### config.mk
export PLATFORM = ihp-sg13g2
export DESIGN_NAME = decode
export DESIGN_NICKNAME = d
export VERILOG_FILES = /design/src/rtl/decode.sv
export SDC_FILE = /design/constraint.sdc
export NUM_CORES = 1
export LEC_CHECK = 0
export ABC_CLOCK_PERIOD_IN_PS = 1160
export CAP_MARGIN = 20
export CORE_UTILIZATION = 39
export CTS_CLUSTER_DIAMETER = 100
export CTS_CLUSTER_SIZE = 6
export DETAILED_ROUTE_END_ITERATION = 6
export DONT_BUFFER_PORTS = 1
export PLACE_DENSITY = 0.55
export SYNTH_ARGS = -nofsm -noshare
export SYNTH_HDL_FRONTEND = slang
export SYNTH_SLANG_ARGS = --single-unit
### constraint.sdc
create_clock -name clk -period 1.16 [get_ports clk]
set_input_delay 0.058 -clock clk [delete_from_list [all_inputs] [get_ports clk]]
set_output_delay 0.058 -clock clk [all_outputs]
set_load 0.01 [all_outputs]
### src/rtl/decode.sv
// Decode stage: register file with PC read at index 15, immediate extension and D/E pipeline
// register. Define DECODE_BYPASS_EN to let a same-cycle writeback pass straight to the read ports.
`timescale 1ns/1ps
module decode #(
  parameter int unsigned N = 32
) (
  input  logic         clk,
  input  logic         rst,
  input  logic [N-1:0] InstrD,
  input  logic [N-1:0] PCPlus8D,
  input  logic [1:0]   RegSrcD,
  input  logic [1:0]   ImmSrcD,
  input  logic         RegWriteW,
  input  logic [3:0]   WA3W,
  input  logic [N-1:0] ResultW,
  input  logic         StallE,
  input  logic         FlushE,
  output logic [N-1:0] RD1E,
  output logic [N-1:0] RD2E,
  output logic [N-1:0] ExtImmE,
  output logic [3:0]   RA1E,
  output logic [3:0]   RA2E,
  output logic [3:0]   WA3E
);

  localparam logic [3:0] PcIdx = 4'd15;

  logic [N-1:0] rf_q [15];
  logic [3:0]   ra1_d, ra2_d, wa3_d;
  logic [N-1:0] rd1_d, rd2_d, ext_d;
  logic         wb_en;

  assign ra1_d = RegSrcD[0] ? PcIdx : InstrD[19:16];
  assign ra2_d = RegSrcD[1] ? InstrD[15:12] : InstrD[3:0];
  assign wa3_d = InstrD[15:12];
  assign wb_en = RegWriteW && (WA3W != PcIdx);

  always_ff @(posedge clk or negedge rst) begin
    if (!rst) begin
      for (int i = 0; i < 15; i++) rf_q[i] <= '0;
    end else begin
      for (int i = 0; i < 15; i++) begin
        if (wb_en && (WA3W == 4'(i))) rf_q[i] <= ResultW;
      end
    end
  end

  // Index 15 is not storage: it always reads the fetch-supplied PC+8.
  function automatic logic [N-1:0] read_port(input logic [3:0] ra);
    logic [N-1:0] val;
    val = PCPlus8D;
    for (int i = 0; i < 15; i++) begin
      if (ra == 4'(i)) val = rf_q[i];
    end
`ifdef DECODE_BYPASS_EN
    if (wb_en && (WA3W == ra)) val = ResultW;
`endif
    return val;
  endfunction

  always_comb begin
    rd1_d = read_port(ra1_d);
    rd2_d = read_port(ra2_d);
  end

  always_comb begin
    ext_d = '0;
    case (ImmSrcD)
      2'b00:   ext_d = N'(InstrD[7:0]);
      2'b01:   ext_d = N'(InstrD[11:0]);
      2'b10:   ext_d = {{(N-26){InstrD[23]}}, InstrD[23:0], 2'b00};
      default: ext_d = '0;
    endcase
  end

  // Flush wins over stall so a bubble can be inserted into a held stage.
  always_ff @(posedge clk or negedge rst) begin
    if (!rst) begin
      RD1E    <= '0;
      RD2E    <= '0;
      ExtImmE <= '0;
      RA1E    <= '0;
      RA2E    <= '0;
      WA3E    <= '0;
    end else if (FlushE) begin
      RD1E    <= '0;
      RD2E    <= '0;
      ExtImmE <= '0;
      RA1E    <= '0;
      RA2E    <= '0;
      WA3E    <= '0;
    end else if (!StallE) begin
      RD1E    <= rd1_d;
      RD2E    <= rd2_d;
      ExtImmE <= ext_d;
      RA1E    <= ra1_d;
      RA2E    <= ra2_d;
      WA3E    <= wa3_d;
    end
  end

endmodule

### ihp-sg13g2_excerpts/config.mk
# Excerpt of ihp-sg13g2/config.mk
# A value set with ?= is a default, which the design's own settings replace.
export DONT_USE_CELLS += \
sg13g2_lgcp_1 \
sg13g2_sighold \
sg13g2_slgcp_1 \
sg13g2_dfrbp_2
export IO_PLACER_V ?= Metal2
export IO_PLACER_H ?= Metal3
export MIN_ROUTING_LAYER    ?= Metal2
export MAX_ROUTING_LAYER    ?= Metal5
### ihp-sg13g2_excerpts/tech.lef
# Excerpt of ihp-sg13g2/lef/sg13g2_tech.lef
LAYER Metal2
  TYPE ROUTING ;
  DIRECTION VERTICAL ;
  PITCH 0.48 ;
  WIDTH 0.20 ;
END Metal2
LAYER Metal3
  TYPE ROUTING ;
  DIRECTION HORIZONTAL ;
  PITCH 0.42 ;
  WIDTH 0.20 ;
END Metal3
LAYER Metal4
  TYPE ROUTING ;
  DIRECTION VERTICAL ;
  PITCH 0.48 ;
  WIDTH 0.20 ;
END Metal4
LAYER Metal5
  TYPE ROUTING ;
  DIRECTION HORIZONTAL ;
  PITCH 0.42 ;
  WIDTH 0.20 ;
END Metal5
# Excerpt of ihp-sg13g2/lef/sg13g2_stdcell.lef
SITE CoreSite
  CLASS CORE ;
  SIZE 0.48 BY 3.78 ;
END CoreSite
### ihp-sg13g2_excerpts/setRC.tcl
# Excerpt of ihp-sg13g2/setRC.tcl
# kohm/um and pF/um, for estimates until the routed wires are extracted.
set_layer_rc -layer Metal2 -resistance 2.53519E-03 -capacitance 1.69121E-04
set_layer_rc -layer Metal3 -resistance 1.54329E-03 -capacitance 1.82832E-04
set_layer_rc -layer Metal4 -resistance 6.31424E-04 -capacitance 1.66454E-04
set_layer_rc -layer Metal5 -resistance 6.84051E-04 -capacitance 8.57431E-05
set_wire_rc -signal -resistance 2.07259E-03 -capacitance 1.73072E-04
set_wire_rc -clock -resistance 2.48603E-03 -capacitance 1.44812E-04
### ihp-sg13g2_excerpts/cells.lib
/* An excerpt, not the whole library; the values are those that the flow read. Cells: for some kinds
   of gate, the type with the most total area after synthesis (run 1). It also covers part of the
   worst setup path after synthesis (run 1). Delay tables are given for some arcs of that path, cut
   to the rows and columns near its slews and loads. Where several tables fit an arc's edges, the
   slowest sets its delay; tables that set no delay on this path are left out. Other cells,
   attributes and tables are omitted. */
/* ihp-sg13g2/lib/sg13g2_stdcell_typ_1p20V_25C.lib */
library (sg13g2_stdcell_typ_1p20V_25C) {
  delay_model : table_lookup;
  capacitive_load_unit (1,pf);
  leakage_power_unit : "1pW";
  time_unit : "1ns";
  voltage_unit : "1V";
  input_threshold_pct_fall : 50;
  input_threshold_pct_rise : 50;
  nom_temperature : 25;
  nom_voltage : 1.2;
  output_threshold_pct_fall : 50;
  output_threshold_pct_rise : 50;
  slew_lower_threshold_pct_fall : 20;
  slew_lower_threshold_pct_rise : 20;
  slew_upper_threshold_pct_fall : 80;
  slew_upper_threshold_pct_rise : 80;
  operating_conditions (sg13g2_stdcell_typ_1p20V_25C) {
    process : 1;
    temperature : 25;
    voltage : 1.2;
  }
  lu_table_template (TIMING_DELAY_7x7ds1) {
    variable_1 : input_net_transition;
    variable_2 : total_output_net_capacitance;
  }
  cell (sg13g2_a21oi_1) {
    area : 9.072;
    cell_leakage_power : 114.477;
    pin (Y) {
      direction : "output";
      function : "!((A1*A2)+B1)";
      max_capacitance : 0.3;
    }
    pin (A1) {
      direction : "input";
      capacitance : 0.00301392;
    }
    pin (A2) {
      direction : "input";
      capacitance : 0.00304949;
    }
    pin (B1) {
      direction : "input";
      capacitance : 0.00287829;
    }
  }
  cell (sg13g2_a221oi_1) {
    area : 14.5152;
    pin (Y) {
      direction : "output";
      function : "!((A1*A2)+(B1*B2)+C1)";
      max_capacitance : 0.3;
      timing () {
        related_pin : "B1";
        timing_sense : negative_unate;
        timing_type : combinational;
        when : "(A1 * !A2 * B2 * !C1)";
        cell_rise (TIMING_DELAY_7x7ds1) {
          index_1 ("0.0186, 0.0966");
          index_2 ("0.001, 0.0234, 0.039");
          values ( \
            "0.0954356, 0.296232, 0.433787", \
            "0.122105, 0.32595, 0.464102" \
          );
        }
      }
    }
    pin (A1) {
      direction : "input";
      capacitance : 0.00296655;
    }
    pin (A2) {
      direction : "input";
      capacitance : 0.00300247;
    }
    pin (B1) {
      direction : "input";
      capacitance : 0.00292453;
    }
    pin (B2) {
      direction : "input";
      capacitance : 0.00302059;
    }
    pin (C1) {
      direction : "input";
      capacitance : 0.0028559;
    }
  }
  cell (sg13g2_and4_1) {
    area : 14.5152;
    pin (X) {
      direction : "output";
      function : "(A*B*C*D)";
      max_capacitance : 0.3;
      timing () {
        related_pin : "B";
        timing_sense : positive_unate;
        timing_type : combinational;
        cell_rise (TIMING_DELAY_7x7ds1) {
          index_1 ("0.0966, 0.174, 0.3294");
          index_2 ("0.001, 0.0234");
          values ( \
            "0.157046, 0.240545", \
            "0.18056, 0.26552", \
            "0.217087, 0.304998" \
          );
        }
      }
    }
    pin (A) {
      direction : "input";
      capacitance : 0.00236977;
    }
    pin (B) {
      direction : "input";
      capacitance : 0.00249579;
    }
    pin (C) {
      direction : "input";
      capacitance : 0.00249119;
    }
    pin (D) {
      direction : "input";
      capacitance : 0.00249915;
    }
  }
  cell (sg13g2_buf_16) {
    area : 45.36;
    pin (X) {
      direction : "output";
      function : "A";
      max_capacitance : 4.8;
      timing () {
        related_pin : "A";
        timing_sense : positive_unate;
        timing_type : combinational;
        cell_rise (TIMING_DELAY_7x7ds1) {
          index_1 ("0.0186, 0.0966, 0.174");
          index_2 ("0.001, 0.3744");
          values ( \
            "0.0559696, 0.129942", \
            "0.09361, 0.168776", \
            "0.118026, 0.195208" \
          );
        }
        cell_fall (TIMING_DELAY_7x7ds1) {
          index_1 ("0.0186, 0.0966, 0.174");
          index_2 ("0.001, 0.3744, 0.624");
          values ( \
            "0.0631229, 0.12956, 0.165312", \
            "0.100157, 0.167888, 0.203552", \
            "0.124746, 0.194519, 0.230303" \
          );
        }
      }
    }
    pin (A) {
      direction : "input";
      capacitance : 0.0170499;
    }
  }
  cell (sg13g2_dfrbpq_1) {
    area : 48.9888;
    cell_leakage_power : 510.516;
    pin (Q) {
      direction : "output";
      function : "IQ";
      max_capacitance : 0.3;
    }
    pin (CLK) {
      direction : "input";
      capacitance : 0.00276968;
    }
    pin (D) {
      direction : "input";
      capacitance : 0.00141962;
    }
    pin (RESET_B) {
      direction : "input";
      capacitance : 0.00508666;
    }
    ff (IQ,IQN) {
      clear : "RESET_B'";
      clocked_on : "CLK";
      next_state : "D";
    }
  }
  cell (sg13g2_mux2_1) {
    area : 18.144;
    cell_leakage_power : 246.339;
    pin (X) {
      direction : "output";
      function : "(!S*A0)+(S*A1)";
      max_capacitance : 0.3;
      timing () {
        related_pin : "S";
        timing_sense : negative_unate;
        timing_type : combinational;
        when : "(A0 * !A1)";
        cell_fall (TIMING_DELAY_7x7ds1) {
          index_1 ("0.0186, 0.0966");
          index_2 ("0.001, 0.0234");
          values ( \
            "0.138607, 0.204684", \
            "0.171992, 0.237997" \
          );
        }
      }
    }
    pin (A0) {
      direction : "input";
      capacitance : 0.00278055;
    }
    pin (A1) {
      direction : "input";
      capacitance : 0.00288461;
    }
    pin (S) {
      direction : "input";
      capacitance : 0.00505031;
    }
  }
  cell (sg13g2_o21ai_1) {
    area : 9.072;
    cell_leakage_power : 126.64;
    pin (Y) {
      direction : "output";
      function : "!((A1+A2)*B1)";
      max_capacitance : 0.3;
    }
    pin (A1) {
      direction : "input";
      capacitance : 0.00337155;
    }
    pin (A2) {
      direction : "input";
      capacitance : 0.0033406;
    }
    pin (B1) {
      direction : "input";
      capacitance : 0.00320963;
    }
  }
}
Cells and area after synthesis (run 1), for the excerpt's cell types.
Cells by type: dfrbpq_1 (count 582, total area 28511.5 um^2); mux2_1 (count 405, total area 7348.3 um^2); o21ai_1 (count 474, total area 4300.1 um^2); a21oi_1 (count 257, total area 2331.5 um^2); a221oi_1 (count 145, total area 2104.7 um^2); buf_16 (count 11, total area 499.0 um^2); and4_1 (count 31, total area 450.0 um^2); other types (27) (count 2148, total area 19552.4 um^2); total (count 4053, total area 65097.5 um^2).

Cell delays on the worst setup path before layout (run 1). No wires, ideal clock.

Path type: input to register. Arrival at the input port: 0.0580 ns.

Arc by arc: buf_16 (timing arc A->X, edge in and out rise->rise, slew at the input 0.0000 ns, load capacitance 0.0370 pF, cell delay 0.0541 ns, arrival at the output 0.1121 ns); buf_16 (timing arc A->X, edge in and out rise->rise, slew at the input 0.0223 ns, load capacitance 0.0511 pF, cell delay 0.0677 ns, arrival at the output 0.1798 ns); mux2_1 (timing arc S->X, edge in and out rise->fall, slew at the input 0.0268 ns, load capacitance 0.0036 pF, cell delay 0.1496 ns, arrival at the output 0.3294 ns); buf_4 (timing arc A->X, edge in and out fall->fall, slew at the input 0.0369 ns, load capacitance 0.0238 pF, cell delay 0.0871 ns, arrival at the output 0.4166 ns); buf_16 (timing arc A->X, edge in and out fall->fall, slew at the input 0.0336 ns, load capacitance 0.0416 pF, cell delay 0.0775 ns, arrival at the output 0.4940 ns); buf_16 (timing arc A->X, edge in and out fall->fall, slew at the input 0.0242 ns, load capacitance 0.0270 pF, cell delay 0.0704 ns, arrival at the output 0.5644 ns); a21o_1 (timing arc A2->X, edge in and out fall->fall, slew at the input 0.0212 ns, load capacitance 0.0029 pF, cell delay 0.1072 ns, arrival at the output 0.6716 ns); a221oi_1 (timing arc B1->Y, edge in and out fall->rise, slew at the input 0.0274 ns, load capacitance 0.0055 pF, cell delay 0.1386 ns, arrival at the output 0.8102 ns); and4_1 (timing arc B->X, edge in and out rise->rise, slew at the input 0.1376 ns, load capacitance 0.0031 pF, cell delay 0.1774 ns, arrival at the output 0.9876 ns); a221oi_1 (timing arc B2->Y, edge in and out rise->fall, slew at the input 0.0408 ns, load capacitance 0.0014 pF, cell delay 0.0603 ns, arrival at the output 1.0479 ns).

Data arrival time: 1.0479 ns. Required time: 1.0214 ns. Path slack: -0.0265 ns.

==> results.toml, run 1 <==
[routing]
route.metal3.wl_mm = 105.7
drt-wirelength-per-cell_um = 42.09
metal2_wire_length_mm = 90.27
drc_errors = 0
num_vias = 33658
ant_nets = 0
detailedRoute.firstPassIterationCount = 5
final_wirelength_mm = 205.7
dr.first_iter.drc_count = 2837
dr_wl_metal4_mm = 9.196
via_per_inst = 6.887

[clock_network]
cts.sinks = 582
cts.clk_slew.worst_paths_ps = 20
worst_skew_pair.late_latency_ps = 360
clock_tree.root_cell = "sg13g2_buf_16"
cts_tree = "built"
cts-htree-levels = 4
numCtsBuffers = 115
clock_path_buffers = 3

[cells_and_area]
filler_cell_count = 9382
layout.cells.most_common = "sg13g2_dfrbpq_1"
layout.nets = 4962
commonest_cells_after_routing_fill_and_taps_aside = "567 x sg13g2_dfrbpq_1, 501 x sg13g2_buf_1, 474 x sg13g2_o21ai_1"
utilization_pct = 49.08
stdcell_count = 4887
areaGrowthSynthToFinish_pct = 24.40
multi_input_comb_area_um2 = 29940
post_route_cells_drive_above_1_share_pct = 16.35
seqCellArea_um2 = 28540

[worst_setup_path]
crit_type = "primary input to flip-flop"
timing.critical_path.required_ps = 1390
path_cells = "dlygate4sd3_1, nand2_1, nor2_1, buf_8, dlygate4sd3_1, nand2_1, o21ai_1"
worst-endpoint-arrival_ps = 1410
crit_slowest_cell = "sg13g2_dlygate4sd3_1"
cell_type_group_with_the_largest_total_delay_on_the_critical_path = "buffers and inverters"
critPathLaunchType = "primary input"
crit_path_max_fanout = 7
worst_path_buf_inv = 3
crit_path_end_kind = "flip-flop"
worst_path_largest_cell_delay_ps = 430

[placed_design]
dpl.hpwl_mm = 155.2
dpl_worst_slack_ps = -567.1
gp_congestion = 0.5212
placed_cells = 4544
io_buffer_count = 0

[floorplanning]
n_tap_cell = 0
initial_utilization_pct = 39.45
num_rows = 107
die_y_um = 443.6
die-width_um = 443.6
i_o_pin_cnt = 217
die_footprint_um2 = 196800
core_um2 = 165000

[status]
run_status = "finished with violations"
violations = "negative hold slack, max-fanout violations, negative setup slack"

[yosys]
synthFlopType = "sg13g2_dfrbpq_1"
syn-cell-area_um2 = 65100
sequential_share_of_the_synthesized_area_pct = 43.80
synth_fp_nets = 4162
total_of_flip_flops_plus_latches_after_synthesis = 582
synth.distinct_cells = 34
ys.warnings.count = 1
synth_area_per_cell_um2 = 16.06
netlist_instances = 4053

[sta]
maxSlewViolCount = 0
clock.fmax_ghz = 0.8499
report.final.setup_viol = 1
worst_pin_slew_ps = 417.6
rsz_0062_raised_after_global_routing = "true"
number_of_max_fanout_violations_in_the_final_report = 1
finalClockSkew_ps = 14.58
fin_worst_hold_slack_ps = -11.42
post-route-period-util_pct = 101.4
hold_viol = 1
max-slew-margin-rel_pct = 83.34
layout_setup_ws_ps = -16.56
finalCriticalPeriod_ps = 1177

[global_route]
grt_use_total_pct = 12.94
grt_max_degree = 158
antenna_found_initial = 3
vias_in_the_first_global_route = 33635
globalRouteOverflowTotal = 0
grt_pass1_wl_mm = 283.1

[pwr]
peakVddDrop_mv = 34.32
powerDensity_nw_per_um2 = 836.7
p_leak_nw = 5911
power_mw = 67.76

[flow_run]
max_cap_viols = 0

[min_path]
worstHoldPathType = "primary input to flip-flop"
==> state kept, by name (all words and copies together) (netlist names) <==
| signal | flops |
|---|---|
| ExtImmE | 26 |
| RA1E | 4 |
| rf_q | 480 |
| RA2E | 4 |
| RD1E | 32 |
| WA3E | 4 |
| RD2E | 32 |
==> power by group <==
group / switching, mW / internal (mW)
Combinational: 4.87 / 4.92
Sequential: 2.15 / 32.4
Clock: 7.31 / 16.1
==> worst paths after layout <==
path | from | endpoint | slack (ps) | cells past startpoint
worst max-delay path | WA3W[0] | rf_q[370] | -20 | 7
worst min-delay path | InstrD[16] | ExtImmE[18] | -10 | 2
worst max register to register | rf_q[242] | RD2E[18] | 0 | 6
worst min register to register | rf_q[440] | rf_q[440] | 310 | 2
max in group asynchronous | rst | rf_q[98] | 120 | 7
min in group asynchronous | rst | rf_q[468] | 410 | 3
==> logic make-up (layout without fill, tap and decap cells) <==
group           after synthesis  after routing  share of synthesized area, %
compound gates             1110           1110                         17.47
buf+inv                     730           1545                         10.73
flops                       582            582                         43.80
mux                         406            406                         11.35
other cells                   0             19                             0
simple gates               1225           1225                         16.65
==> synthesized netlist by cell type (7+ instances only) <==
cell             count  share of area, %
sg13g2_buf_1       186               2.1
sg13g2_a22oi_1     180               3.0
sg13g2_nand3b_1      9              0.18
sg13g2_o21ai_1     474               6.6
sg13g2_dfrbpq_1    582                44
sg13g2_and4_1       31              0.69
sg13g2_nand2b_1    107               1.5
sg13g2_nand3_1     151               2.1
sg13g2_nand4_1      84               1.4
sg13g2_nor2b_1      76               1.1
sg13g2_a221oi_1    145               3.2
sg13g2_a21o_1       54               1.1
sg13g2_a21oi_1     257               3.6
sg13g2_nor2_2        7              0.12
sg13g2_and2_1       46              0.64
sg13g2_buf_8        57               2.1
sg13g2_mux2_1      405                11
sg13g2_nor3_1      110               1.5
sg13g2_buf_2       192               2.7
sg13g2_buf_16       11              0.77
sg13g2_or2_1        74               1.0
sg13g2_inv_1       227               1.9
sg13g2_nand2_1     305               3.4
sg13g2_buf_4        55               1.2
sg13g2_nor2_1      152               1.7
sg13g2_nor4_1       59              0.99
==> repair_timing <==
item,in CTS,in global routing
gates resized for setup,13,74
setup buffers,23,10
pin swaps,13,67
hold endpoints to repair,555,3
hold buffers,96,3
endpoints found under the setup margin,31,49
==> per-stage QoR <==
step	area (um2)	hold WS, ps	TNS [ps]
after floorplan	65100	155.0	-23.17
after global placement	72170	145.5	-21580
after detailed placement	72200	149.8	-26750
after CTS	79840	0.4249	0
after global routing	80890	2.917	-293.0
final	80990	-11.42	-16.56
==> per-layer routing <==
layer   track usage (%)  share of wire (%)  vias up
Metal1                -                  -    16458
Metal2            27.54                 44    15974
Metal3            23.97                 51     1191
Metal4           0.3337                4.5       35
Metal5          0.08819               0.26        -
==> worst register-to-register path, stage by stage (launching register included) <==
cell             delay (ps)
sg13g2_dfrbpq_1         230
sg13g2_nor3_1            90
sg13g2_a221oi_1         180
sg13g2_buf_2            160
sg13g2_nand4_1          140
sg13g2_buf_4            120
sg13g2_a221oi_1         110
==> cell type report <==
cell class                 instances  area share (%)
clock inverter                     3         0.02688
clock buffer                     129           7.225
inverter                         229           1.544
antenna                           19          0.1277
timing repair buffer            1184           18.87
multi-input combinational       2741           36.96
sequential                       582           35.24
Power figures use the tool's default switching activity.
==> run 2, diff against run 1 <==
- ABC_CLOCK_PERIOD_IN_PS: 1160 -> 1450
- CORE_UTILIZATION: 39 -> 56
- PLACE_DENSITY: 0.55 -> 0.72
- clock period: 1.16 -> 1.45 ns (I/O delays scaled with it)
==> results.toml, run 2 (synthesis gave the netlist of run 1 again) <==
[cells_and_area]
antenna_cells_inserted = 0
areaGrowthSynthToFinish_pct = 15.58
utilization_pct = 65.72
number_of_flip_flops_under_the_largest_register_name = 480
post_route_cells_drive_above_1_share_pct = 11.43
regMostFlops = "rf_q"
layout.nets = 4689
top_regs = "rf_q (480), RD1E (32), RD2E (32)"
commonest_cells_after_routing_fill_and_taps_aside = "582 x sg13g2_dfrbpq_1, 474 x sg13g2_o21ai_1, 453 x sg13g2_buf_1"
filler_cell_count = 5416
layout.cells.most_common = "sg13g2_dfrbpq_1"
stdcell_count = 4594
multi_input_comb_area_um2 = 29610
seqCellArea_um2 = 28510

[sta]
post-route-period-util_pct = 102.8
finalCriticalPeriod_ps = 1491
finalClockSkew_ps = 8.913
worst_pin_slew_ps = 397.9
report.final.setup_viol = 3
fin_worst_hold_slack_ps = -61.20
rsz_0062_raised_after_global_routing = "false"
number_of_max_fanout_violations_in_the_final_report = 1
clock.fmax_ghz = 0.6709
setup_tns_ps = -89.91
max-slew-margin-rel_pct = 84.13
layout_setup_ws_ps = -40.57
hold_viol = 1
maxSlewViolCount = 0

[floorplanning]
die-width_um = 376.0
i_o_pin_cnt = 217
n_tap_cell = 0
num_rows = 89
core_um2 = 114500
die_footprint_um2 = 141400
initial_utilization_pct = 56.86
die_y_um = 376.0

[clock_network]
clock_tree.root_cell = "sg13g2_buf_16"
numCtsBuffers = 115
cts_tree = "built"
cts.clk_slew.worst_paths_ps = 20
worst_skew_pair.late_latency_ps = 360
clock_path_buffers = 3
cts.sinks = 582
cts-htree-levels = 4

[status]
run_status = "finished with violations"
violations = "negative hold slack, max-fanout violations, negative setup slack"

[global_route]
globalRouteOverflowTotal = 0
grt_max_degree = 158
grt_pass1_wl_mm = 261.3
grt_use_total_pct = 16.22
antenna_found_initial = 2
vias_in_the_first_global_route = 32402

[routing]
via_per_inst = 7.457
detailedRoute.firstPassIterationCount = 5
num_vias = 34256
final_wirelength_mm = 187.0
drc_errors = 0
dr.first_iter.drc_count = 3025
drt-wirelength-per-cell_um = 40.70
ant_nets = 0

[min_path]
worstHoldPathType = "primary input to flip-flop"

[worst_setup_path]
worst-endpoint-arrival_ps = 1730
critPathLaunchType = "primary input"
crit_type = "primary input to flip-flop"
crit_path_max_fanout = 30
crit_path_end_kind = "flip-flop"
timing.critical_path.required_ps = 1690

[pwr]
p_leak_nw = 3046
peakVddDrop_mv = 11.38
power_mw = 53.35
powerDensity_nw_per_um2 = 709.0

[placed_design]
gp_congestion = 0.5783
dpl.hpwl_mm = 137.6
io_buffer_count = 0
placed_cells = 4300
dpl_worst_slack_ps = -192.9

[flow_run]
max_cap_viols = 0
run 2: worst paths after layout:
kind | from | endpoint | slack, ps | depth (start not counted)
min in group asynchronous | rst | rf_q[149] | 320 | 2
worst min register to register | rf_q[421] | rf_q[421] | 310 | 2
worst max register to register | rf_q[237] | RD2E[13] | 80 | 6
worst max-delay path | StallE | WA3E[0] | -40 | 8
max in group asynchronous | rst | rf_q[351] | 380 | 6
worst min-delay path | InstrD[16] | ExtImmE[18] | -60 | 2
run 2: what timing repair did:
| item | 4_1_cts | 5_1_grt |
|---|---|---|
| setup endpoints to repair | 0 | 2 |
| hold endpoints to repair | 559 | 1 |
| setup buffers | 0 | 0 |
| resized for setup | 0 | 5 |
| hold buffers | 83 | 1 |
run 2: worst max-delay path: stages:
cell and delay [ps]:
sg13g2_dlygate4sd3_1 430, sg13g2_buf_4 180, sg13g2_buf_2 160, sg13g2_buf_2 170, sg13g2_buf_2 150, sg13g2_nand2b_1 100
sg13g2_a21oi_1 70, sg13g2_dlygate4sd3_1 390
run 2: per-stage QoR:
stage	hold WS [ps]	instance area [um2]
2_1_floorplan	169.5	65100
3_3_place_gp	153.3	67400
3_5_place_dp	157.2	67420
4_1_cts	1.205	74640
5_1_grt	22.23	75250
6_report	-61.20	75250
run 2: final cells by class:
class / instances / share of cell area, %
inverter: 229 / 1.661
clock buffer: 129 / 7.776
clock inverter: 2 / 0.02411
timing repair buffer: 911 / 13.30
multi-input combinational: 2741 / 39.35
sequential: 582 / 37.89
run 2: metal layers:
metal	track usage, %	vias to the layer above	routed length, um
Metal1	-	15897	-
Metal2	35.31	15997	77640
Metal3	28.59	2196	91380
Metal4	0.8302	166	14810
Metal5	0.6408	-	3134
run 2: power breakdown:
part	total (mW)	switching (mW)	internal, mW
logic	6.98	3.63	3.36
registers	27.7	1.82	25.9
clock network	18.6	5.76	12.9
total	53.4	11.2	42.1
==> run 3, diff against run 2 <==
- CORE_UTILIZATION: 56 -> 29
- PLACE_DENSITY: 0.72 -> 0.41
==> results.toml, run 3 (synthesis gave the netlist of run 1 again) <==
[status]
run_status = "finished with violations"
violations = "negative hold slack, max-fanout violations"

[cells_and_area]
seqCellArea_um2 = 28510
layout.nets = 4812
areaGrowthSynthToFinish_pct = 19.25
antenna_cells_inserted = 0
top_regs = "rf_q (480), RD1E (32), RD2E (32)"
filler_cell_count = 14289
post_route_cells_drive_above_1_share_pct = 13.29
commonest_cells_after_routing_fill_and_taps_aside = "582 x sg13g2_dfrbpq_1, 474 x sg13g2_o21ai_1, 469 x sg13g2_buf_1"
regMostFlops = "rf_q"
number_of_flip_flops_under_the_largest_register_name = 480
multi_input_comb_area_um2 = 29610
layout.cells.most_common = "sg13g2_dfrbpq_1"
utilization_pct = 35.00

[global_route]
vias_in_the_first_global_route = 33425
globalRouteOverflowTotal = 0
grt_pass1_wl_mm = 292.5
antenna_found_initial = 5
grt_use_total_pct = 10.36
grt_max_degree = 158

[clock_network]
post_cts.repair.setup_buffers = 0
numCtsBuffers = 115
worst_skew_pair.late_latency_ps = 370
clock_tree.root_cell = "sg13g2_buf_16"
clock_path_buffers = 3
cts-htree-levels = 4
cts.sinks = 582
cts_tree = "built"
cts.clk_slew.worst_paths_ps = 20

[sta]
fin_worst_hold_slack_ps = -38.20
setup_tns_ps = 0
report.final.setup_viol = 0
post-route-period-util_pct = 99.42
layout_setup_ws_ps = 8.434
finalCriticalPeriod_ps = 1442
clock.fmax_ghz = 0.6937
maxSlewViolCount = 0
number_of_max_fanout_violations_in_the_final_report = 1
worst_pin_slew_ps = 540.0
hold_viol = 1
max-slew-margin-rel_pct = 78.46
finalClockSkew_ps = 10.64

[routing]
metal2_wire_length_mm = 96.42
num_vias = 31998
drt-wirelength-per-cell_um = 45.99
drc_errors = 0
dr.first_iter.drc_count = 2007
final_wirelength_mm = 217.0
via_per_inst = 6.782
route.metal3.wl_mm = 114.6
ant_nets = 0
detailedRoute.firstPassIterationCount = 5
dr_wl_metal4_mm = 5.832

[floorplanning]
num_rows = 124
initial_utilization_pct = 29.35
die_y_um = 508.8
die-width_um = 508.8
core_um2 = 221800
i_o_pin_cnt = 217
die_footprint_um2 = 258900
n_tap_cell = 0

[placed_design]
dpl.hpwl_mm = 166.8
dpl_worst_slack_ps = -345.0
gp_congestion = 0.5174
io_buffer_count = 0

[worst_setup_path]
critPathLaunchType = "primary input"
timing.critical_path.required_ps = 1690
crit_path_end_kind = "flip-flop"
crit_type = "primary input to flip-flop"
worst-endpoint-arrival_ps = 1680
crit_path_max_fanout = 8

[pwr]
powerDensity_nw_per_um2 = 695.3
p_leak_nw = 9540
power_mw = 53.98
peakVddDrop_mv = 18.61

[min_path]
worstHoldPathType = "primary input to flip-flop"

[flow_run]
max_cap_viols = 0
==> run 3: cell count changes in the layout (fill, tap and decap cells not counted), moves of 2 or more <==
cell                  previous run  this run
sg13g2_buf_1                   453       469
sg13g2_buf_16                  129       136
sg13g2_buf_2                   200       185
sg13g2_buf_4                    63       128
sg13g2_buf_8                   111       156
sg13g2_dlygate4sd3_1            84        89
sg13g2_inv_1                   227       229
==> run 3: timing repair <==
| item | 4_1_cts | 5_1_grt |
|---|---|---|
| resized for setup | 0 | 2 |
| endpoints found under the hold margin | 573 | 1 |
| hold buffers | 88 | 1 |
| endpoints found under the setup margin | 0 | 3 |
==> run 3: stage by stage <==
stage	instance area (um2)	cells	hold slack, ps
5_1_grt	77640	4718	9.147
4_1_cts	76960	4626	1.715
2_1_floorplan	65100	4053	169.5
3_5_place_dp	69650	4406	162.4
3_3_place_gp	69640	4405	161.1
6_report	77640	4718	-38.20
==> run 3: worst paths after layout <==
check | to | cells past startpoint | startpoint | slack [ps]
max in group asynchronous | rf_q[218] | 6 | rst | 350
worst min register to register | ExtImmE[4] | 2 | ExtImmE[4] | 310
worst max register to register | RD1E[7] | 7 | rf_q[455] | 120
min in group asynchronous | rf_q[399] | 2 | rst | 170
worst max-delay path | rf_q[133] | 9 | WA3W[3] | 8
worst min-delay path | ExtImmE[18] | 2 | InstrD[16] | -40
==> run 3: layout make-up <==
class	count	share of cell area, %
timing repair buffer	1034	15.96
inverter	229	1.610
sequential	582	36.72
clock inverter	3	0.02804
clock buffer	129	7.537
multi-input combinational	2741	38.14
==> run 3: power by group <==
| group | switching [mW] | internal, mW |
|---|---|---|
| Clock | 6.02 | 12.9 |
| Combinational | 3.78 | 3.61 |
| Sequential | 1.78 | 25.9 |
==> run 3: per-layer routing <==
metal	track usage [%]	vias up	share of wire (%)
Metal1	-	16166	-
Metal2	21.34	15141	44
Metal3	19.89	677	53
Metal4	0.1963	14	2.7
Metal5	0	-	0.064
==> run 3: worst max-delay path, stage by stage <==
cell	delay (ps)
sg13g2_dlygate4sd3_1	360
sg13g2_nand3b_1	140
sg13g2_dlygate4sd3_1	440
sg13g2_nor2_1	100
sg13g2_buf_8	130
sg13g2_buf_2	150
sg13g2_buf_1	160
sg13g2_nand2_1	80
sg13g2_o21ai_1	50
